## src/rtl/alu_op_dispatcher.sv

```systemverilog
// ---------------------------------------------------------------------------
// alu_op_dispatcher
//
// Upstream command stage for the 8-bit adder/subtractor unit. Commands arrive
// over a valid/ready interface and are queued in a small FIFO. One command at
// a time is issued to the unit: Opcode/A/B are driven and Select enables the
// unit for HOLD_CYCLES clock edges. The unit's registered result and flag are
// then captured and offered over a second valid/ready interface. The next
// command is popped only after that response has been accepted.
//
// Parameters
//   DEPTH        command FIFO entries (power of two, >= 2)
//   HOLD_CYCLES  edges for which operands/Select are held before capture (>= 1)
//   UNIT_SEL     Select code that enables the adder/subtractor
//
// Ports
//   Clk, Reset            rising-edge clock, asynchronous active-high reset
//   cmd_valid/cmd_ready   command handshake; cmd_ready is combinational from
//                         the FIFO occupancy (no bypass when full)
//   cmd_opcode/a/b        command payload
//   Opcode/A/B/Select     drive to the unit; Select is UNIT_SEL while issuing
//   Unit_Result/Unit_Flag unit result register and "op supported" flag
//   rsp_valid/rsp_ready   response handshake
//   rsp_result/opcode     captured result and the opcode it belongs to
//   rsp_error             ~Unit_Flag at capture time
//   busy                  FSM is not idle
//   cmd_count             FIFO occupancy
// ---------------------------------------------------------------------------
module alu_op_dispatcher #(
  parameter int         DEPTH       = 4,
  parameter int         HOLD_CYCLES = 2,
  parameter logic [2:0] UNIT_SEL    = 3'b001
) (
  input  logic                     Clk,
  input  logic                     Reset,
  // command interface
  input  logic                     cmd_valid,
  output logic                     cmd_ready,
  input  logic [3:0]               cmd_opcode,
  input  logic [7:0]               cmd_a,
  input  logic [7:0]               cmd_b,
  // unit interface
  output logic [3:0]               Opcode,
  output logic [7:0]               A,
  output logic [7:0]               B,
  output logic [2:0]               Select,
  input  logic [7:0]               Unit_Result,
  input  logic                     Unit_Flag,
  // response interface
  output logic                     rsp_valid,
  input  logic                     rsp_ready,
  output logic [7:0]               rsp_result,
  output logic [3:0]               rsp_opcode,
  output logic                     rsp_error,
  // status
  output logic                     busy,
  output logic [$clog2(DEPTH):0]   cmd_count
);

  localparam int PTR_W   = $clog2(DEPTH);
  localparam int CNT_W   = PTR_W + 1;
  localparam int ENTRY_W = 4 + 8 + 8;
  // Counter only needs to reach HOLD_CYCLES-1; keep at least one bit.
  localparam int HOLD_W  = (HOLD_CYCLES > 1) ? $clog2(HOLD_CYCLES) : 1;
  localparam logic [HOLD_W-1:0] HOLD_LAST = HOLD_W'(HOLD_CYCLES - 1);
  localparam logic [CNT_W-1:0]  FULL_CNT  = CNT_W'(DEPTH);

  typedef enum logic [1:0] {
    IDLE    = 2'd0,
    ISSUE   = 2'd1,
    CAPTURE = 2'd2,
    RESPOND = 2'd3
  } state_t;

  // -------------------------------------------------------------------------
  // Command FIFO
  // -------------------------------------------------------------------------
  logic [ENTRY_W-1:0] fifo_mem [DEPTH];
  logic [PTR_W-1:0]   wr_ptr_reg;
  logic [PTR_W-1:0]   rd_ptr_reg;
  logic [CNT_W-1:0]   count_reg;

  logic               push;
  logic               pop;
  logic [ENTRY_W-1:0] head_entry;
  logic [3:0]         head_opcode;
  logic [7:0]         head_a;
  logic [7:0]         head_b;

  state_t             state_reg;
  state_t             state_next;

  // Full blocks a push even if the FSM pops in the same cycle: ready depends
  // only on the registered count, never on the pop decision.
  assign cmd_ready = (count_reg < FULL_CNT);
  assign push      = cmd_valid && cmd_ready;
  assign pop       = (state_reg == IDLE) && (count_reg != '0);

  // Payload storage carries no reset; only pointers and count define contents.
  always_ff @(posedge Clk) begin
    if (push) begin
      fifo_mem[wr_ptr_reg] <= {cmd_opcode, cmd_a, cmd_b};
    end
  end

  // The head is read combinationally so the pop edge can load the unit
  // operands directly.
  assign head_entry  = fifo_mem[rd_ptr_reg];
  assign head_opcode = head_entry[19:16];
  assign head_a      = head_entry[15:8];
  assign head_b      = head_entry[7:0];

  // Pointers wrap naturally because DEPTH is a power of two.
  always_ff @(posedge Clk or posedge Reset) begin
    if (Reset) begin
      wr_ptr_reg <= '0;
      rd_ptr_reg <= '0;
      count_reg  <= '0;
    end else begin
      if (push) begin
        wr_ptr_reg <= wr_ptr_reg + 1'b1;
      end
      if (pop) begin
        rd_ptr_reg <= rd_ptr_reg + 1'b1;
      end
      case ({push, pop})
        2'b10:   count_reg <= count_reg + 1'b1;
        2'b01:   count_reg <= count_reg - 1'b1;
        default: count_reg <= count_reg;
      endcase
    end
  end

  // -------------------------------------------------------------------------
  // Issue / capture / respond FSM
  // -------------------------------------------------------------------------
  logic [HOLD_W-1:0] hold_reg,       hold_next;
  logic [3:0]        opcode_reg,     opcode_next;
  logic [7:0]        a_reg,          a_next;
  logic [7:0]        b_reg,          b_next;
  logic [2:0]        select_reg,     select_next;
  logic              rsp_valid_reg,  rsp_valid_next;
  logic [7:0]        rsp_result_reg, rsp_result_next;
  logic [3:0]        rsp_opcode_reg, rsp_opcode_next;
  logic              rsp_error_reg,  rsp_error_next;
  logic              busy_reg,       busy_next;

  always_comb begin
    state_next      = state_reg;
    hold_next       = hold_reg;
    opcode_next     = opcode_reg;
    a_next          = a_reg;
    b_next          = b_reg;
    select_next     = select_reg;
    rsp_valid_next  = rsp_valid_reg;
    rsp_result_next = rsp_result_reg;
    rsp_opcode_next = rsp_opcode_reg;
    rsp_error_next  = rsp_error_reg;

    case (state_reg)
      IDLE: begin
        if (pop) begin
          opcode_next     = head_opcode;
          a_next          = head_a;
          b_next          = head_b;
          rsp_opcode_next = head_opcode;
          select_next     = UNIT_SEL;
          hold_next       = '0;
          state_next      = ISSUE;
        end
      end

      ISSUE: begin
        // The unit registers its result while Select is asserted; after
        // HOLD_CYCLES edges of stable operands the result is settled.
        if (hold_reg == HOLD_LAST) begin
          hold_next  = '0;
          state_next = CAPTURE;
        end else begin
          hold_next  = hold_reg + 1'b1;
        end
      end

      CAPTURE: begin
        rsp_result_next = Unit_Result;
        rsp_error_next  = ~Unit_Flag;
        rsp_valid_next  = 1'b1;
        select_next     = '0;
        state_next      = RESPOND;
      end

      RESPOND: begin
        // Leaving RESPOND on the handshake edge guarantees one handshake per
        // operation even when rsp_ready stays high.
        if (rsp_ready) begin
          rsp_valid_next = 1'b0;
          state_next     = IDLE;
        end
      end

      default: begin
        state_next = IDLE;
      end
    endcase

    // Registered from the next state so busy tracks state_reg exactly.
    busy_next = (state_next != IDLE);
  end

  always_ff @(posedge Clk or posedge Reset) begin
    if (Reset) begin
      state_reg      <= IDLE;
      hold_reg       <= '0;
      opcode_reg     <= '0;
      a_reg          <= '0;
      b_reg          <= '0;
      select_reg     <= '0;
      rsp_valid_reg  <= 1'b0;
      rsp_result_reg <= '0;
      rsp_opcode_reg <= '0;
      rsp_error_reg  <= 1'b0;
      busy_reg       <= 1'b0;
    end else begin
      state_reg      <= state_next;
      hold_reg       <= hold_next;
      opcode_reg     <= opcode_next;
      a_reg          <= a_next;
      b_reg          <= b_next;
      select_reg     <= select_next;
      rsp_valid_reg  <= rsp_valid_next;
      rsp_result_reg <= rsp_result_next;
      rsp_opcode_reg <= rsp_opcode_next;
      rsp_error_reg  <= rsp_error_next;
      busy_reg       <= busy_next;
    end
  end

  // -------------------------------------------------------------------------
  // Outputs
  // -------------------------------------------------------------------------
  assign Opcode     = opcode_reg;
  assign A          = a_reg;
  assign B          = b_reg;
  assign Select     = select_reg;
  assign rsp_valid  = rsp_valid_reg;
  assign rsp_result = rsp_result_reg;
  assign rsp_opcode = rsp_opcode_reg;
  assign rsp_error  = rsp_error_reg;
  assign busy       = busy_reg;
  assign cmd_count  = count_reg;

endmodule

```

## config.mk

```make
export PLATFORM = asap7
export DESIGN_NAME = alu_op_dispatcher
export DESIGN_NICKNAME = d
export VERILOG_FILES = /design/src/rtl/alu_op_dispatcher.sv
export SDC_FILE = /design/constraint.sdc
export NUM_CORES = 1
export LEC_CHECK = 0
export ABC_AREA = 1
export BUFFER_PORTS_ARGS = -buffer_cell BUFx4_ASAP7_75t_R
export CAP_MARGIN = 20
export CORE_ASPECT_RATIO = 1.25
export CORE_MARGIN = 1
export CORE_UTILIZATION = 59
export CORNER = TC
export CTS_BUF_LIST = BUFx16f_ASAP7_75t_R
export DETAILED_ROUTE_END_ITERATION = 8
export HOLD_SLACK_MARGIN = 6.0
export PLACE_DENSITY = 0.82
export SYNTH_ARGS = -nofsm -noshare
export SYNTH_HDL_FRONTEND = slang
export SYNTH_SLANG_ARGS = --single-unit
```

## constraint.sdc

```tcl
# times in ps, capacitances in fF
create_clock -name Clk -period 310 [get_ports Clk]
set_clock_uncertainty 10 [all_clocks]
set_input_delay 31 -clock Clk [delete_from_list [all_inputs] [get_ports Clk]]
set_output_delay 31 -clock Clk [all_outputs]
set_load 1 [all_outputs]
```

## asap7_excerpts/config.mk

```make
# From asap7/config.mk (excerpt)
# A value set with ?= is a default, which the design's own settings replace.
export DONT_USE_CELLS          = *x1p*_ASAP7* *xp*_ASAP7*
export DONT_USE_CELLS          += SDF* ICG*
export MIN_ROUTING_LAYER       ?= M2
export MIN_CLK_ROUTING_LAYER   ?= M4
export MAX_ROUTING_LAYER       ?= M7
```

## asap7_excerpts/tech.lef

```lef
# From asap7/lef/asap7_tech_1x_201209.lef (excerpt)
LAYER M1
  TYPE ROUTING ;
  DIRECTION VERTICAL ;
  PITCH 0.036 ;
  WIDTH 0.018 ;
END M1
LAYER M2
  TYPE ROUTING ;
  DIRECTION HORIZONTAL ;
  WIDTH 0.018 ;
  PITCH 0.045 0.036 ;
END M2
LAYER M3
  TYPE ROUTING ;
  DIRECTION VERTICAL ;
  PITCH 0.036 ;
  WIDTH 0.018 ;
END M3
LAYER M4
  TYPE ROUTING ;
  DIRECTION HORIZONTAL ;
  PITCH 0.048 ;
  WIDTH 0.024 ;
END M4
LAYER M5
  TYPE ROUTING ;
  DIRECTION VERTICAL ;
  PITCH 0.048 ;
  WIDTH 0.024 ;
END M5
LAYER M6
  TYPE ROUTING ;
  DIRECTION HORIZONTAL ;
  PITCH 0.064 ;
  WIDTH 0.032 ;
END M6
LAYER M7
  TYPE ROUTING ;
  DIRECTION VERTICAL ;
  PITCH 0.064 ;
  WIDTH 0.032 ;
  TYPE ROUTING ;
  DIRECTION VERTICAL ;
END M7
# From asap7/lef/asap7sc7p5t_28_R_1x_220121a.lef (excerpt)
SITE asap7sc7p5t
  CLASS CORE ;
  SIZE 0.054 BY 0.270 ;
END asap7sc7p5t
```

## asap7_excerpts/setRC.tcl

```tcl
# From asap7/setRC.tcl (excerpt)
# Resistance in kohm and capacitance in fF, per um of wire. Final timing uses extracted values instead.
set_layer_rc -layer M2 -resistance 4.62311E-02 -capacitance 1.84542E-01
set_layer_rc -layer M3 -resistance 3.63251E-02 -capacitance 1.53955E-01
set_layer_rc -layer M4 -resistance 2.03083E-02 -capacitance 1.89434E-01
set_layer_rc -layer M5 -resistance 1.93005E-02 -capacitance 1.71593E-01
set_layer_rc -layer M6 -resistance 1.18619E-02 -capacitance 1.76146E-01
set_layer_rc -layer M7 -resistance 1.25311E-02 -capacitance 1.47030E-01
set_wire_rc -signal -resistance 3.23151E-02 -capacitance 1.73323E-01
set_wire_rc -clock -resistance 5.13971E-02 -capacitance 1.44549E-01
```

## asap7_excerpts/cells.lib

```liberty
/* Parts of the Liberty data used for synthesis and timing (excerpt, values as in the source).
   Cells: for some kinds of gate, the type with the most instances after synthesis (run 1). Some
   cells of the worst setup path after synthesis (run 1) are included. Some of that path's arcs have
   their delay table, with only the index points near the path's slews and loads. Of an arc's
   conditions, only those that set its delay on the path are kept. Further tables are examples, with
   their first few index points only. Units and nominal conditions, the same in each file, are given
   once. Other cells, attributes and tables are omitted. */
/* asap7/lib/NLDM/asap7sc7p5t_INVBUF_RVT_TT_nldm_220122.lib.gz */
library (asap7sc7p5t_INVBUF_RVT_TT_nldm_211120) {
  delay_model : table_lookup;
  capacitive_load_unit (1,ff);
  leakage_power_unit : "1pW";
  time_unit : "1ps";
  voltage_unit : "1V";
  nom_temperature : 25;
  nom_voltage : 0.7;
  operating_conditions (PVT_0P7V_25C) {
    process : 1;
    temperature : 25;
    voltage : 0.7;
  }
  lu_table_template (delay_template_7x7_x1) {
    variable_1 : input_net_transition;
    variable_2 : total_output_net_capacitance;
  }
  cell (BUFx6f_ASAP7_75t_R) {
    area : 0.1458;
    pin (Y) {
      direction : output;
      function : "A";
      timing () {
        related_pin : "A";
        timing_sense : positive_unate;
        timing_type : combinational;
        cell_fall (delay_template_7x7_x1) {
          index_1 ("20, 40");
          index_2 ("5.76, 11.52");
          values ( \
            "23.4789, 27.2467", \
            "29.6023, 33.501" \
          );
        }
      }
    }
    pin (A) {
      direction : input;
      capacitance : 1.20287;
      rise_capacitance : 1.20169;
      fall_capacitance : 1.20287;
    }
  }
  cell (INVx1_ASAP7_75t_R) {
    area : 0.04374;
    leakage_power () {
      value : 51.1588;
    }
    pin (Y) {
      direction : output;
      function : "!A";
    }
    pin (A) {
      direction : input;
      capacitance : 0.619928;
      rise_capacitance : 0.619928;
      fall_capacitance : 0.619647;
    }
  }
}
/* asap7/lib/NLDM/asap7sc7p5t_OA_RVT_TT_nldm_211120.lib.gz */
library (asap7sc7p5t_OA_RVT_TT_nldm_211120) {
  lu_table_template (delay_template_7x7_x1) {
    variable_1 : input_net_transition;
    variable_2 : total_output_net_capacitance;
  }
  cell (OA21x2_ASAP7_75t_R) {
    area : 0.10206;
    leakage_power () {
      value : 177.822;
    }
    pin (Y) {
      direction : output;
      function : "(A1 * B) + (A2 * B)";
      timing () {
        related_pin : "B";
        timing_sense : positive_unate;
        timing_type : combinational;
        when : "(A1 * !A2)";
        cell_rise (delay_template_7x7_x1) {
          index_1 ("5, 10, 20");
          index_2 ("1.44, 2.88");
          values ( \
            "21.7928, 25.4705", \
            "22.9436, 26.6196", \
            "25.2324, 28.9025" \
          );
        }
      }
    }
    pin (A1) {
      direction : input;
      capacitance : 0.554684;
      rise_capacitance : 0.547145;
      fall_capacitance : 0.554684;
    }
    pin (A2) {
      direction : input;
      capacitance : 0.584891;
      rise_capacitance : 0.583924;
      fall_capacitance : 0.584891;
    }
    pin (B) {
      direction : input;
      capacitance : 0.572654;
      rise_capacitance : 0.572654;
      fall_capacitance : 0.565111;
    }
  }
}
/* asap7/lib/NLDM/asap7sc7p5t_SEQ_RVT_TT_nldm_220123.lib */
library (asap7sc7p5t_SEQ_RVT_TT_nldm_220123) {
  lu_table_template (delay_template_7x7) {
    variable_1 : input_net_transition;
    variable_2 : total_output_net_capacitance;
  }
  power_lut_template (passive_power_template_7x1) {
    variable_1 : input_transition_time;
  }
  cell (DFFASRHQNx1_ASAP7_75t_R) {
    area : 0.37908;
    pin (QN) {
      direction : output;
      function : "IQN";
      timing () {
        related_pin : "CLK";
        timing_sense : non_unate;
        timing_type : rising_edge;
        cell_rise (delay_template_7x7) {
          index_1 ("5, 10");
          index_2 ("5.76, 11.52");
          values ( \
            "79.1087, 103.387", \
            "80.8384, 105.117" \
          );
        }
      }
    }
    pin (CLK) {
      direction : input;
      capacitance : 0.462899;
      rise_capacitance : 0.462899;
      fall_capacitance : 0.461096;
    }
    pin (D) {
      direction : input;
      capacitance : 0.561679;
      rise_capacitance : 0.561679;
      fall_capacitance : 0.558755;
    }
    pin (RESETN) {
      direction : input;
      capacitance : 0.73979;
      rise_capacitance : 0.73979;
      fall_capacitance : 0.737324;
    }
    pin (SETN) {
      direction : input;
      capacitance : 1.07945;
      rise_capacitance : 1.07724;
      fall_capacitance : 1.07945;
    }
    ff (IQN,IQNN) {
      clear : "!SETN";
      clocked_on : "CLK";
      next_state : "!D";
      preset : "!RESETN";
    }
  }
  cell (DFFHQNx1_ASAP7_75t_R) {
    area : 0.2916;
    leakage_power () {
      value : 229.737;
    }
    pin (QN) {
      direction : output;
      function : "IQN";
    }
    pin (CLK) {
      direction : input;
      capacitance : 0.474736;
      rise_capacitance : 0.474467;
      fall_capacitance : 0.474736;
      internal_power () {
        when : "(!D * !QN)";
        fall_power (passive_power_template_7x1) {
          index_1 ("5, 10");
          values ( \
            "0.573837, 0.570405" \
          );
        }
      }
    }
    pin (D) {
      direction : input;
      capacitance : 0.558822;
      rise_capacitance : 0.558822;
      fall_capacitance : 0.555706;
    }
    ff (IQN,IQNN) {
      clocked_on : "CLK";
      next_state : "!D";
    }
  }
}
/* asap7/lib/NLDM/asap7sc7p5t_SIMPLE_RVT_TT_nldm_211120.lib.gz */
library (asap7sc7p5t_SIMPLE_RVT_TT_nldm_211120) {
  lu_table_template (delay_template_7x7_x1) {
    variable_1 : input_net_transition;
    variable_2 : total_output_net_capacitance;
  }
  cell (NAND2x1_ASAP7_75t_R) {
    area : 0.08748;
    leakage_power () {
      value : 91.2355;
    }
    pin (Y) {
      direction : output;
      function : "(!A) + (!B)";
    }
    pin (A) {
      direction : input;
      capacitance : 0.990183;
      rise_capacitance : 0.990183;
      fall_capacitance : 0.953971;
    }
    pin (B) {
      direction : input;
      capacitance : 0.990331;
      rise_capacitance : 0.988843;
      fall_capacitance : 0.990331;
    }
  }
  cell (NAND2x2_ASAP7_75t_R) {
    area : 0.1458;
    pin (Y) {
      direction : output;
      function : "(!A) + (!B)";
      timing () {
        related_pin : "A";
        timing_sense : negative_unate;
        timing_type : combinational;
        cell_fall (delay_template_7x7_x1) {
          index_1 ("20, 40, 80, 160");
          index_2 ("5.76, 11.52");
          values ( \
            "17.5274, 25.8367", \
            "21.4643, 30.6183", \
            "27.0578, 38.0637", \
            "34.2498, 48.8534" \
          );
        }
      }
    }
    pin (A) {
      direction : input;
      capacitance : 1.92205;
      rise_capacitance : 1.92205;
      fall_capacitance : 1.84754;
    }
    pin (B) {
      direction : input;
      capacitance : 2.03952;
      rise_capacitance : 2.03814;
      fall_capacitance : 2.03952;
    }
  }
  cell (NOR2x1_ASAP7_75t_R) {
    area : 0.08748;
    leakage_power () {
      value : 82.0628;
    }
    pin (Y) {
      direction : output;
      function : "(!A * !B)";
    }
    pin (A) {
      direction : input;
      capacitance : 1.00136;
      rise_capacitance : 0.963743;
      fall_capacitance : 1.00136;
    }
    pin (B) {
      direction : input;
      capacitance : 1.01718;
      rise_capacitance : 1.01718;
      fall_capacitance : 1.01471;
    }
  }
  cell (OR3x2_ASAP7_75t_R) {
    area : 0.10206;
    pin (Y) {
      direction : output;
      function : "(A) + (B) + (C)";
      timing () {
        related_pin : "A";
        timing_sense : positive_unate;
        timing_type : combinational;
        cell_fall (delay_template_7x7_x1) {
          index_1 ("10, 20, 40");
          index_2 ("1.44, 2.88, 5.76");
          values ( \
            "33.7631, 37.9103, 44.5326", \
            "36.3587, 40.5017, 47.1283", \
            "42.4764, 46.6006, 53.2146" \
          );
        }
      }
    }
    pin (A) {
      direction : input;
      capacitance : 0.59146;
      rise_capacitance : 0.59146;
      fall_capacitance : 0.590717;
    }
    pin (B) {
      direction : input;
      capacitance : 0.551112;
      rise_capacitance : 0.539741;
      fall_capacitance : 0.551112;
    }
    pin (C) {
      direction : input;
      capacitance : 0.58047;
      rise_capacitance : 0.568895;
      fall_capacitance : 0.58047;
    }
  }
}
```

* Cells and area after synthesis (run 1), for the excerpt's cell types *
cells by type
  cell type                      number  area (um^2)
  NAND2x1                        101     8.835
  OA21x2                         99      10.104
  DFFHQNx1                       80      23.328
  NOR2x1                         69      6.036
  INVx1                          63      2.756
  DFFASRHQNx1                    42      15.921
  BUFx6f                         10      1.458
  NAND2x2                        1       0.146
  OR3x2                          1       0.102
  types not in the excerpt (16)  142     13.953
  total                          608     82.639

* Cell delays on the worst setup path before layout (run 1) *
Ideal clock, no wire load.

launch
  path type = register to register
  clock arrival at the launching flip-flop = 0.0 ps

arcs
  cell type    arc      edges       input transition (ps)  load capacitance (fF)  arc delay (ps)
  DFFASRHQNx1  CLK->QN  rise->rise  0.0                    6.18                   79.1
  NAND2x2      A->Y     rise->fall  66.7                   6.54                   26.6
  OR3x2        A->Y     fall->fall  31.3                   4.66                   48.0
  BUFx6f       A->Y     fall->fall  25.6                   9.90                   27.9
  NAND2x1      B->Y     fall->rise  16.2                   0.57                   11.4
  OA21x2       B->Y     rise->rise  16.9                   0.56                   22.3

end of the path
  arrival time = 215.4 ps
  data required time = 282.5 ps
  setup slack = 67.1 ps

==> impl.org, run 1 <==
** Placed design
- Half-perimeter wire length after placement :: between 900 and 1000 um
- Once placement finished, the instance area stood at slightly above 90 sq um.
- Total of buffers placed on input and output ports :: slightly above 70
- Final weighted congestion of routability-driven global placement :: roughly 0.52

** Clock network
- For the worst-skew pair, the clock arrives at the later sink with an insertion delay of slightly below 60 ps.
- The longest clock path from root to sink contains 2 buffers.
- # Post-CTS Setup Buffers :: 0
- Clock-pin slew was measured on the worst setup and hold paths at between 10 and 15 ps.
- Hold Buf Count CTS :: 30
- In this run, post-CTS repair resized a total of 0 instances.
- The tree is rooted in a BUFx16f_ASAP7_75t_R.
- H-tree depth :: 4
- The tree built by TritonCTS fans out to 122 sinks.
- TritonCTS built the clock tree.
- The number of clock buffers added by TritonCTS is 17.

** Setup path
- The critical path is of the flop to flop type.
- Data arrival time of the worst path :: 304 ps
- The startpoint identified for the worst register-to-register timing path is cmd_count[2].
- Measured in cells, the most critical reg-to-reg path has a length of 5.
- Beginning of the critical path :: cmd_count[2]
- Element type at the critical path start :: flop
- For the worst setup path, the data required time is approximately 340 ps.
- The critical path ends at fifo_mem[1][17].
- In this run the worst path has a maximum fanout of 41.
- STA classifies the critical path endpoint as a flop.
- Endpoint of the lowest-slack register-to-register path :: fifo_mem[1][17]
- Register-to-Register Setup Slack :: between 30 and 40 ps

** Floorplanning
- Starting density of the core :: about 61%
- Horiz. Die Dim :: approximately 13 um
- Area inside the core boundary :: ~140 sq um
- The floorplan has 48 rows.
- Die ar. :: about 190 sq um
- between 70 and 80 I/O pins were placed.
- The floorplan step set the die height to 15.2 um.

** Route
- Dividing the detail-routed wire length by the instance count gives 1.72 um.
- For this block, the routed nets add up to approximately 1500 um of wire.
- The detail route stage leaves a number of antenna-violating nets equal to 0.
- Detailed-routing iteration count for the pre-antenna-repair pass :: 3
- Remaining DRCs :: 0
- Overall via count from detail_route :: roughly 5,500
- After the first detailed-routing iteration, the DRC count stood at 64.
- Detail-routed via count per cell :: roughly 6.4

** Pwr
- Sequential cells account for between 30% and 40% of the total power.
- In this run switching power makes up about a third of total power.
- The clock network is responsible for 20.7% of the overall power.
- Cell-internal power :: approximately 1.9 mW
- Combinational logic burns between 40 and 50% of the power.
- Across the VDD grid, the largest voltage drop is 12.6 mV.
- Dividing total power by cell area gives a power density of ~28,000 nW/um^2.
- Leakage :: about 79 nW
- Overall power consumption after layout is estimated at 2.87 mW.
- For this design the total switching power over the nets is just under 1 mW.

** GRT
- In the global route stage, overall resource usage came out at under 10%.
- Pin count of the biggest net entering global routing :: 43
- Global routing finished with a remaining overflow of 0.
- Via count of the first global-routing pass :: between 5,000 and 6,000
- The first global-routing pass estimated approximately 2500 um of wire.

** Layout
- Non-Filler Cell Area, Final :: between 100 and 150 sq um
- Summing all multi-input logic gate instances after layout gives approximately 37 sq um.
- Area added between synthesis and finish :: 22.1%
- FF/Latch Area :: slightly below 40 sq um
- fifo_mem holds more flip-flops than any other register.
- Most common library cell in the layout ignoring fill and taps :: NAND2x1_ASAP7_75t_R
- Fill cells in the final layout number 666.
- The post-route netlist has 33.3% of its cells at a drive strength greater than 1.
- The register with the most flip-flops in the layout has 80 of them.
- Final-stage net count :: 780
- ANT cells :: 0
- Highest-count cells in the layout ignoring fill and taps :: NAND2x1_ASAP7_75t_R (101), OA21x2_ASAP7_75t_R (99), DFFHQNx1_ASAP7_75t_R (80)

** Timing
- Peak Freq :: 3670 MHz
- The worst path needs approximately 270 ps of the cycle, external delays included.
- For the pin with the worst max-slew slack, the measured transition is just under 200 ps.
- Setup repair after global routing left no endpoint under its margin.
- After routing, the total negative slack on setup checks comes to 0 ps.
- Total count of max-transition violations in the final report :: 0
- Setup violations, final :: 0
- Final period util :: between 80% and 90%
- The hold violation count in the final report is 0.
- The worst pin sits at a relative slew slack of roughly 39%.

** Logic synthesis
- Number of synthesized register bits :: 122
- Count of mapped cells out of synthesis :: around 600
- Share of Yosys cell area claimed by the top area cell type :: roughly 28%
- Sequential cells were found to cover between 40% and 50% of the synthesized design area.
- Syn_area_per_cell :: between 0.1 and 0.15 sq um
- The synthesized design spends more area on one cell type than any other, namely DFFHQNx1_ASAP7_75t_R.
- Library cells used by synthesis :: 25
- Number of warnings printed during yosys synthesis :: 1
- By area the synthesized netlist is led by DFFHQNx1_ASAP7_75t_R (28%), DFFASRHQNx1_ASAP7_75t_R (19%), OA21x2_ASAP7_75t_R (12%), NAND2x1_ASAP7_75t_R (11%), NOR2x1_ASAP7_75t_R (7.3%).
- The synthesized netlist occupies a cell area of 82.6 sq um.

** Worst hold path
- Path class of the lowest-slack min-delay path :: primary input to flop

** Outcome
- The run finished with clean final reports.

** Flow run
- Max-cap check violation count :: 0
==> worst min path at each step <==
stage / from / to / cells past startpoint
floorplan: Unit_Result[0] / rsp_result[0] / 1
global placement: Unit_Result[6] / rsp_result[6] / 2
detailed placement: Unit_Result[3] / rsp_result[3] / 2
CTS: Unit_Result[6] / rsp_result[6] / 3
global route: Unit_Result[6] / rsp_result[6] / 3
finish: Unit_Result[6] / rsp_result[6] / 3
==> critical path, stage by stage (launching register included) <==
cell and delay (ps):
DFFASRHQNx1_ASAP7_75t_R 82, NAND2x2_ASAP7_75t_R 28, OR3x2_ASAP7_75t_R 42, BUFx6f_ASAP7_75t_R 39
NAND2x1_ASAP7_75t_R 24, OA21x2_ASAP7_75t_R 25
==> through the flow <==
step / util [%] / worst slack, ps / hold WS [ps] / cells
6_report: 74.0 / 37.2 / 9.90 / 856
5_1_grt: 74.0 / 32.2 / 9.10 / 856
4_1_cts: 74.0 / 39.7 / 8.45 / 856
3_5_place_dp: 67.7 / 42.2 / 53.7 / 794
3_3_place_gp: 67.7 / 49.0 / 53.8 / 794
2_1_floorplan: - / 67.1 / 28.9 / 650
==> layout make-up <==
cell class,count,share of cell area (%)
sequential,122,38.9
tie,44,1.91
tap,96,2.77
clock inverter,15,0.838
inverter,64,2.80
timing repair buffer,117,11.1
clock buffer,17,5.40
multi-input combinational,381,36.3
==> metal layers <==
layer / vias up / wire length, um / global-route usage (%) / part of all wire, %
M7: - / 0 / 0 / 0
M2: 3020 / 534 / 20.7 / 36
M6: 0 / 0 / 0 / 0
M3: 252 / 789 / 21.3 / 53
M4: 51 / 109 / 2.75 / 7.4
M1: 2167 / - / - / -
M5: 0 / 41 / 2.70 / 2.8
==> cells by family after synthesis <==
| logic type | count (synthesis) | share of synthesized area, % |
|---|---|---|
| compound gates | 192 | 23.7 |
| simple gates | 186 | 20.0 |
| flops | 122 | 47.5 |
| buf+inv | 103 | 8.06 |
| xor+xnor | 3 | 0.582 |
| other cells | 2 | 0.106 |
==> power groups by stage <==
stage | registers, mW | clock network (mW) | logic (mW)
2_1_floorplan | 1.01 | 0 | 1.06
3_3_place_gp | 1.01 | 0 | 1.24
3_5_place_dp | 1.02 | 0 | 1.26
4_1_cts | 1.01 | 0.598 | 1.27
5_1_grt | 1.03 | 0.615 | 1.33
6_report | 1.01 | 0.595 | 1.26
==> synthesized netlist by cell type (all sizes together) <==
| master | count |
|---|---|
| AO21 | 46 |
| TIEHI | 1 |
| OAI21 | 16 |
| INV | 64 |
| NOR2 | 70 |
| AND2 | 3 |
| OR3 | 6 |
| AND3 | 3 |
| NAND2 | 102 |
| AOI21 | 31 |
| TIELO | 1 |
| NAND3 | 1 |
| OA21 | 99 |
| XOR2 | 3 |
| DFFHQN | 80 |
| NOR3 | 1 |
| DFFASRHQN | 42 |
| BUF | 39 |
No activity file was read; power rests on OpenSTA's default activity.
==> run 2: changes to the inputs <==
--- a/config.mk
+++ b/config.mk
@@ -8,7 +8,7 @@
 export ABC_AREA = 1
 export BUFFER_PORTS_ARGS = -buffer_cell BUFx4_ASAP7_75t_R
 export CAP_MARGIN = 20
-export CORE_ASPECT_RATIO = 1.25
+export CORE_ASPECT_RATIO = 0.8
 export CORE_MARGIN = 1
 export CORE_UTILIZATION = 59
 export CORNER = TC
==> impl.org, run 2 (synthesis results as in run 1) <==
** Outcome
- Status: finished clean (unchanged).

** Layout
- Final-stage net count :: 782 (was 780)
- The multi-input combinational cell area came to 36.6 sq um (unchanged).
- The layout overhead on the synthesized area came to 23.5% (was 22.1%).
- The non-filler instance count after layout is 838 (was 856).
- Non-Filler Cell Area, Final :: 102 sq um (was 101 sq um)
- Number of flip-flops in the largest register :: 80 (unchanged)
- FF/Latch Area :: 39.2 sq um (unchanged)
- The register with the most flip-flops is fifo_mem (unchanged).
- Highest-count cells in the layout ignoring fill and taps: NAND2x1_ASAP7_75t_R (101), OA21x2_ASAP7_75t_R (99), DFFHQNx1_ASAP7_75t_R (80) (unchanged).
- Share of final-layout standard cells stronger than drive strength 1 :: 34.3% (was 33.3%)
- Most common library cell in the layout ignoring fill and taps :: NAND2x1_ASAP7_75t_R (unchanged)
- The number of fill cells in the layout is 651 (was 666).
- ANT cells :: 0 (unchanged)
- Post-Route Utilization :: 75.5% (was 74.0%)

** Pwr
- Worst IR Drop VDD :: 9.18 mV (was 12.6 mV)
- Switching power of the nets :: 1.01 mW (was 0.987 mW)
- Total power :: 3.00 mW (was 2.87 mW)
- The combinational share of power came to 42.5% (was 44.0%).
- The share of power burned in the clock network is 23.9% (was 20.7%).
- Power Density :: 29,400 nW/um^2 (was 28,400 nW/um^2)
- The switching share of power came to 33.5% (was 34.4%).
- The internal power is 2.00 mW (was 1.88 mW).
- Sequential share of power :: 33.6% (was 35.2%)
- The leakage power figure was 82.3 nW (was 79.2 nW).

** Setup path
- Element type at the critical path end :: flop (unchanged)
- The biggest fanout along the worst timing path came to 18 (was 41).
- The type of the worst setup path was flop to flop (unchanged).
- Data arrival time of the worst path :: 311 ps (was 304 ps)
- Element type at the critical path start :: flop (unchanged)
- Longest individual stage delay on the worst path :: 83 ps (was 82 ps)
- CP Cell Sequence :: NAND2x2 -> OR3x2 -> BUFx6f -> NAND2x1 -> OA21x2 (unchanged)
- The worst-case register-to-register setup slack came to 32 ps (was 37 ps).
- The data required time of the critical path came to 343 ps (was 341 ps).
- Crit path max-delay cell type :: DFFASRHQNx1_ASAP7_75t_R (unchanged)

** Route
- Initial DRC count :: 101 (was 64)
- The number of remaining DRC errors came to 0 (unchanged).
- Post-DRT Antenna Nets :: 0 (unchanged)
- Overall via count from detail_route :: 5,467 (was 5,490)
- Detailed-routing iteration count for the pre-antenna-repair pass :: 2 (was 3)
- The overall routed net length was 1430 um (was 1480 um).
- The routed via count divided by cell count is 6.52 (was 6.41).
- Routed len/inst :: 1.71 um (was 1.72 um)

** Floorplanning
- The area enclosed by the die boundary is 192 sq um (unchanged).
- Starting density of the core :: 61.1% (was 60.6%)
- Row Count :: 38 (was 48)
- Horiz. Die Dim :: 15.2 um (was 12.6 um)
- The core area came to 135 sq um (was 136 sq um).
- Total I/O pin count :: 75 (unchanged)
- The vertical die dimension came to 12.6 um (was 15.2 um).

** Clock network
- # Post-CTS Setup Buffers :: 0 (unchanged)
- H-tree depth :: 4 (unchanged)
- The register clock-pin slew on the reported worst setup and hold paths is 11 ps (was 10 ps).
- The maximum number of buffers from clock root to sink came to 2 (unchanged).
- Number of sinks driven by the clock tree :: 122 (unchanged)
- Clock tree from TritonCTS :: done (unchanged)
- The buffer type at the clock tree root is BUFx16f_ASAP7_75t_R (unchanged).
- The clock latency at the later pin of the worst-skew pair is 61 ps (was 59 ps).
- The TritonCTS buffer count was 17 (unchanged).

** GRT
- The first-pass GRT wire length is 2390 um (was 2460 um).
- The M3 capacity usage during global routing is 16.9% (was 21.3%).
- Layer with the highest usage after global routing :: M2 (was M3)
- The leftover overflow at the end of global routing was 0 (unchanged).
- The M2 track demand over resource in global routing came to 24.0% (was 20.7%).
- The M4 track demand over resource in global routing came to 3.67% (was 2.75%).
- The number of global-route vias before repair is 5,063 (was 5,232).
- The largest net degree at the start of global routing came to 58 (was 43).
- The overall global routing resource usage is 9.67% (was 9.77%).

** Placed design
- Total of buffers placed on input and output ports :: 72 (unchanged)
- The instance count after placement with tap cells included was 775 (was 794).
- Half-perimeter wire length after placement :: 960 um (was 940 um)
- Final weighted congestion of routability-driven global placement :: 0.526 (was 0.516)
- The instance area at placement is 92.1 sq um (was 92.5 sq um).

** Timing
- The relative max-transition margin was 41.2% (was 38.5%).
- Setup violations, final :: 0 (unchanged)
- RSZ-0062 raised after global routing: false (unchanged).
- The portion of the clock cycle consumed by the worst path in the final layout is 89.6% (was 88.0%).
- The final number of max-transition violations came to 0 (unchanged).
- The setup total negative slack was 0 ps (unchanged).
- The final critical delay including setup and external delays came to 278 ps (was 273 ps).
- Endpoints failing hold :: 0 (unchanged)
- Slew at the pin with the worst max-slew slack :: 188 ps (was 197 ps)
- Peak Freq :: 3600 MHz (was 3670 MHz)

** Flow run
- The max-cap check violation count came to 0 (unchanged).

** Worst hold path
- Path class of the lowest-slack min-delay path :: primary input to flop (unchanged)
## run 2: power by group through the flow
stage	logic, mW	clock network, mW	registers (mW)
global placement	1.25	0	1.02
global route	1.34	0.740	1.02
finish	1.28	0.717	1.01
detailed placement	1.27	0	1.02
CTS	1.28	0.722	1.01
floorplan	1.06	0	1.01
## run 2: cell type report
class | instances | area share [%]
tie | 44 | 1.89
inverter | 64 | 2.77
tap | 76 | 2.17
sequential | 122 | 38.5
multi-input combinational | 381 | 35.9
clock buffer | 22 | 6.91
timing repair buffer | 119 | 11.3
clock inverter | 10 | 0.614
## run 2: layer usage
metal / vias up / part of all wire (%) / wire [um]
M7: - / 0 / 0
M6: 0 / 0 / 0
M5: 2 / 2.9 / 41
M4: 54 / 11 / 151
M3: 288 / 44 / 637
M2: 2952 / 42 / 602
M1: 2171 / - / -
## run 2: what timing repair did
item | 4_1_cts | 5_1_grt
endpoints found under the hold margin | 90 | 1
hold buffers | 30 | 1
resized for setup | 0 | 0
## run 2: stage by stage
step           setup WS [ps]  hold slack, ps
2_1_floorplan           67.1            28.9
3_3_place_gp            42.5            53.6
3_5_place_dp            36.0            53.4
4_1_cts                 35.7            7.61
5_1_grt                 24.0            6.13
6_report                32.2            9.20
## run 2: path summary, 6_finish.rpt
path / from / to / cells past startpoint
max: cmd_count[2] / fifo_mem[1][5] / 5
min: Unit_Result[3] / rsp_result[3] / 3
max reg2reg: cmd_count[2] / fifo_mem[1][5] / 5
min reg2reg: fifo_mem[1][9] / fifo_mem[1][9] / 2
max in group asynchronous: Reset / A[1] / 2
min in group asynchronous: Reset / rsp_opcode[3] / 2
## run 2: critical path: cells and delay by family (launching register included)
family / cells / cell delay, ps
buffers and inverters: 1 / 36
AOI/OAI and AO/OA: 1 / 23
DFF: 1 / 83
and+or+nand+nor: 3 / 104
==> run 3: changes to the inputs <==
--- a/config.mk
+++ b/config.mk
@@ -14,6 +14,7 @@
 export CORNER = TC
 export CTS_BUF_LIST = BUFx16f_ASAP7_75t_R
 export DETAILED_ROUTE_END_ITERATION = 8
+export GPL_TIMING_DRIVEN = 0
 export HOLD_SLACK_MARGIN = 6.0
 export PLACE_DENSITY = 0.82
 export SYNTH_ARGS = -nofsm -noshare
==> impl.org, run 3 (synthesis results as in run 1) <==
** Setup path
- The biggest cell delay along the critical path was 83 ps (about the same).
- CP Cell Sequence :: NAND2x1 -> AOI21x1 -> BUFx6f -> NOR2x1 -> AOI21x1 (was NAND2x2 -> OR3x2 -> BUFx6f -> NAND2x1 -> OA21x2)
- Element type at the critical path end :: flop (unchanged)
- The kind of start point of the critical path is a flop (unchanged).
- Worst reg-to-reg path cell count :: 5 (unchanged)
- Counting stages on the worst path, the most repeated cell is AOI21x1_ASAP7_75t_R.
- Data arrival time of the worst path :: 295 ps (was 311 ps)
- Crit path max fanout :: 10 (was 18)
- Crit path max-delay cell type :: DFFASRHQNx1_ASAP7_75t_R (unchanged)
- The data required time of the critical path was 337 ps (was 343 ps).
- The type of the worst setup path was flop to flop (unchanged).

** Layout
- Highest-count cells in the layout ignoring fill and taps: NAND2x1_ASAP7_75t_R (101), OA21x2_ASAP7_75t_R (99), DFFHQNx1_ASAP7_75t_R (80) (unchanged).
- Non-Filler Cell Area, Final :: 103 sq um (was 102 sq um)
- Final-stage net count :: 807 (was 782)
- The register with the most flip-flops is fifo_mem (unchanged).
- The layout overhead on the synthesized area was 24.7% (was 23.5%).
- Post-Route Utilization :: 76.2% (was 75.5%)
- The number of flip-flops in the largest register is 80 (unchanged).
- Post-layout instance count excluding filler cells :: 863 (was 838)
- Most common library cell in the layout ignoring fill and taps :: NAND2x1_ASAP7_75t_R (unchanged)
- The fraction of final layout cells with drive strength greater than 1 came to 35.6% (was 34.3%).
- ANT cells :: 0 (unchanged)
- Fill cell instance count of the final layout :: 623 (was 651)

** Clock network
- The number of levels the H-tree was split into was 4 (unchanged).
- Clk Tree Root Cell :: BUFx16f_ASAP7_75t_R (unchanged)
- Post-CTS clock slew at the launch and capture registers of the worst setup and hold paths :: 11 ps (about the same)
- The clock latency at the later pin of the worst-skew pair came to 59 ps (was 61 ps).
- The maximum number of buffers from clock root to sink came to 2 (unchanged).
- Count of cells resized by post-cts repair :: 0 (unchanged)
- Clock tree from TritonCTS :: done (unchanged)
- Hold Buf Count CTS :: 32 (was 30)
- The TritonCTS buffer count was 17 (unchanged).
- The CTS sink count came to 122 (unchanged).
- # Post-CTS Setup Buffers :: 0 (unchanged)

** Placed design
- The final RePlAce weighted congestion is 0.544 (was 0.526).
- Half-perimeter wire length after placement :: 1130 um (was 960 um)
- The instance area at placement was 94.4 sq um (was 92.1 sq um).
- Post-placement cell count :: 799 (was 775)
- Total of buffers placed on input and output ports :: 72 (unchanged)
- The setup slack at placement came to 45.3 ps (was 36.0 ps).

** Flow run
- Max-cap check violation count :: 0 (unchanged)

** Timing
- The worst hold slack across all endpoints was 9.11 ps (was 9.20 ps).
- The final worst-path setup slack came to 41.6 ps (was 32.2 ps).
- Final critical-path required period :: 268 ps (was 278 ps)
- Endpoints failing hold :: 0 (unchanged)
- The total setup violations reported at the end of the flow came to 0 (unchanged).
- Final period util :: 86.6% (was 89.6%)
- Peak Freq :: 3730 MHz (was 3600 MHz)
- Slew at the pin with the worst max-slew slack :: 86.6 ps (was 188 ps)
- The final number of max-transition violations came to 0 (unchanged).
- RSZ-0062 raised after global routing: false (unchanged).
- Sum of negative setup slack :: 0 ps (unchanged)
- The relative max-transition margin was 72.9% (was 41.2%).

** Pwr
- The leakage power figure is 83.7 nW (was 82.3 nW).
- The worst supply voltage drop on vdd came to 8.22 mV (was 9.18 mV).
- The overall power after layout is 2.94 mW (was 3.00 mW).
- Power Density :: 28,500 nW/um^2 (was 29,400 nW/um^2)

** Route
- The routed via count divided by cell count was 6.51 (was 6.52).
- Routed len/inst :: 1.89 um (was 1.71 um)
- Remaining DRCs :: 0 (unchanged)
- The number of routed nets with antenna violations came to 0 (unchanged).
- The violation count after the first detailed-route iteration was 88 (was 101).
- Routed M4 length :: 173 um (was 151 um)
- Overall via count from detail_route :: 5,619 (was 5,467)
- The count of TritonRoute iterations in the first routing pass was 3 (was 2).
- Routed wl M3 :: 766 um (was 637 um)
- M2 WL :: 652 um (was 602 um)
- The overall routed net length was 1630 um (was 1430 um).

** Floorplanning
- The width of the die is 15.2 um (unchanged).
- Height of the chip :: 12.6 um (unchanged)
- Area inside the core boundary :: 135 sq um (unchanged)
- The effective utilization at floorplan came to 61.1% (unchanged).
- Total I/O pin count :: 75 (unchanged)
- Row Count :: 38 (unchanged)
- The area enclosed by the die boundary was 192 sq um (unchanged).

** GRT
- The leftover overflow at the end of global routing is 0 (unchanged).
- Total GRT Usage :: 10.9% (was 9.67%)
- The largest net degree at the start of global routing is 32 (was 58).
- The number of global-route vias before repair came to 5,397 (was 5,063).
- The first-pass GRT wire length came to 2630 um (was 2390 um).

** Worst hold path
- The class of the worst hold path is primary input to flop (unchanged).
- Worst hold path cell count :: 3 (unchanged)

** Outcome
- Status :: finished clean (unchanged)
-- run 3: area by class of cell --
| cell class | instances | area [sq um] | share of cell area (%) |
|---|---|---|---|
| flip-flops and latches | 122 | 39.2 | 38.1 |
| multi-input cells | 381 | 36.6 | 35.6 |
| repair buffers | 105 | 10.0 | 9.71 |
| clock buffers | 17 | 5.45 | 5.29 |
| plain buffers | 39 | 3.85 | 3.74 |
| inverters | 64 | 2.83 | 2.75 |
| well taps | 76 | 2.22 | 2.15 |
| tie cells | 44 | 1.92 | 1.87 |
| clock inverters | 15 | 0.860 | 0.835 |
-- run 3: layer usage --
layer  up-vias  track usage [%]  part of all wire, %
M4          45             3.76                   11
M5           0             2.69                  2.4
M2        3024             26.5                   40
M3         329             20.6                   47
M7           -                0                    0
M6           0                0                    0
M1        2221                -                    -
-- run 3: power by group --
group | switching [mW] | leakage, nW | internal, mW
Combinational | 0.647 | 48.7 | 0.679
Sequential | 0.160 | 25.5 | 0.855
Clock | 0.213 | 9.44 | 0.385
Total | 1.02 | 83.7 | 1.92
-- run 3: worst paths after layout --
kind / start / end / slack [ps]
max in group asynchronous: Reset / cmd_count[1] / 206
max: state_reg[1] / B[1] / 42
min in group asynchronous: Reset / B[6] / 16
max reg2reg: state_reg[1] / B[1] / 42
min: Unit_Result[3] / rsp_result[3] / 9
min reg2reg: fifo_mem[3][11] / fifo_mem[3][11] / 55
-- run 3: critical path: cells and delay by family (launching register included) --
kind                   cells  cell delay (ps)
buffers and inverters      1               39
flip-flops                 1               83
AND/OR/NAND/NOR            2               44
AO/OA/AOI/OAI              2               64
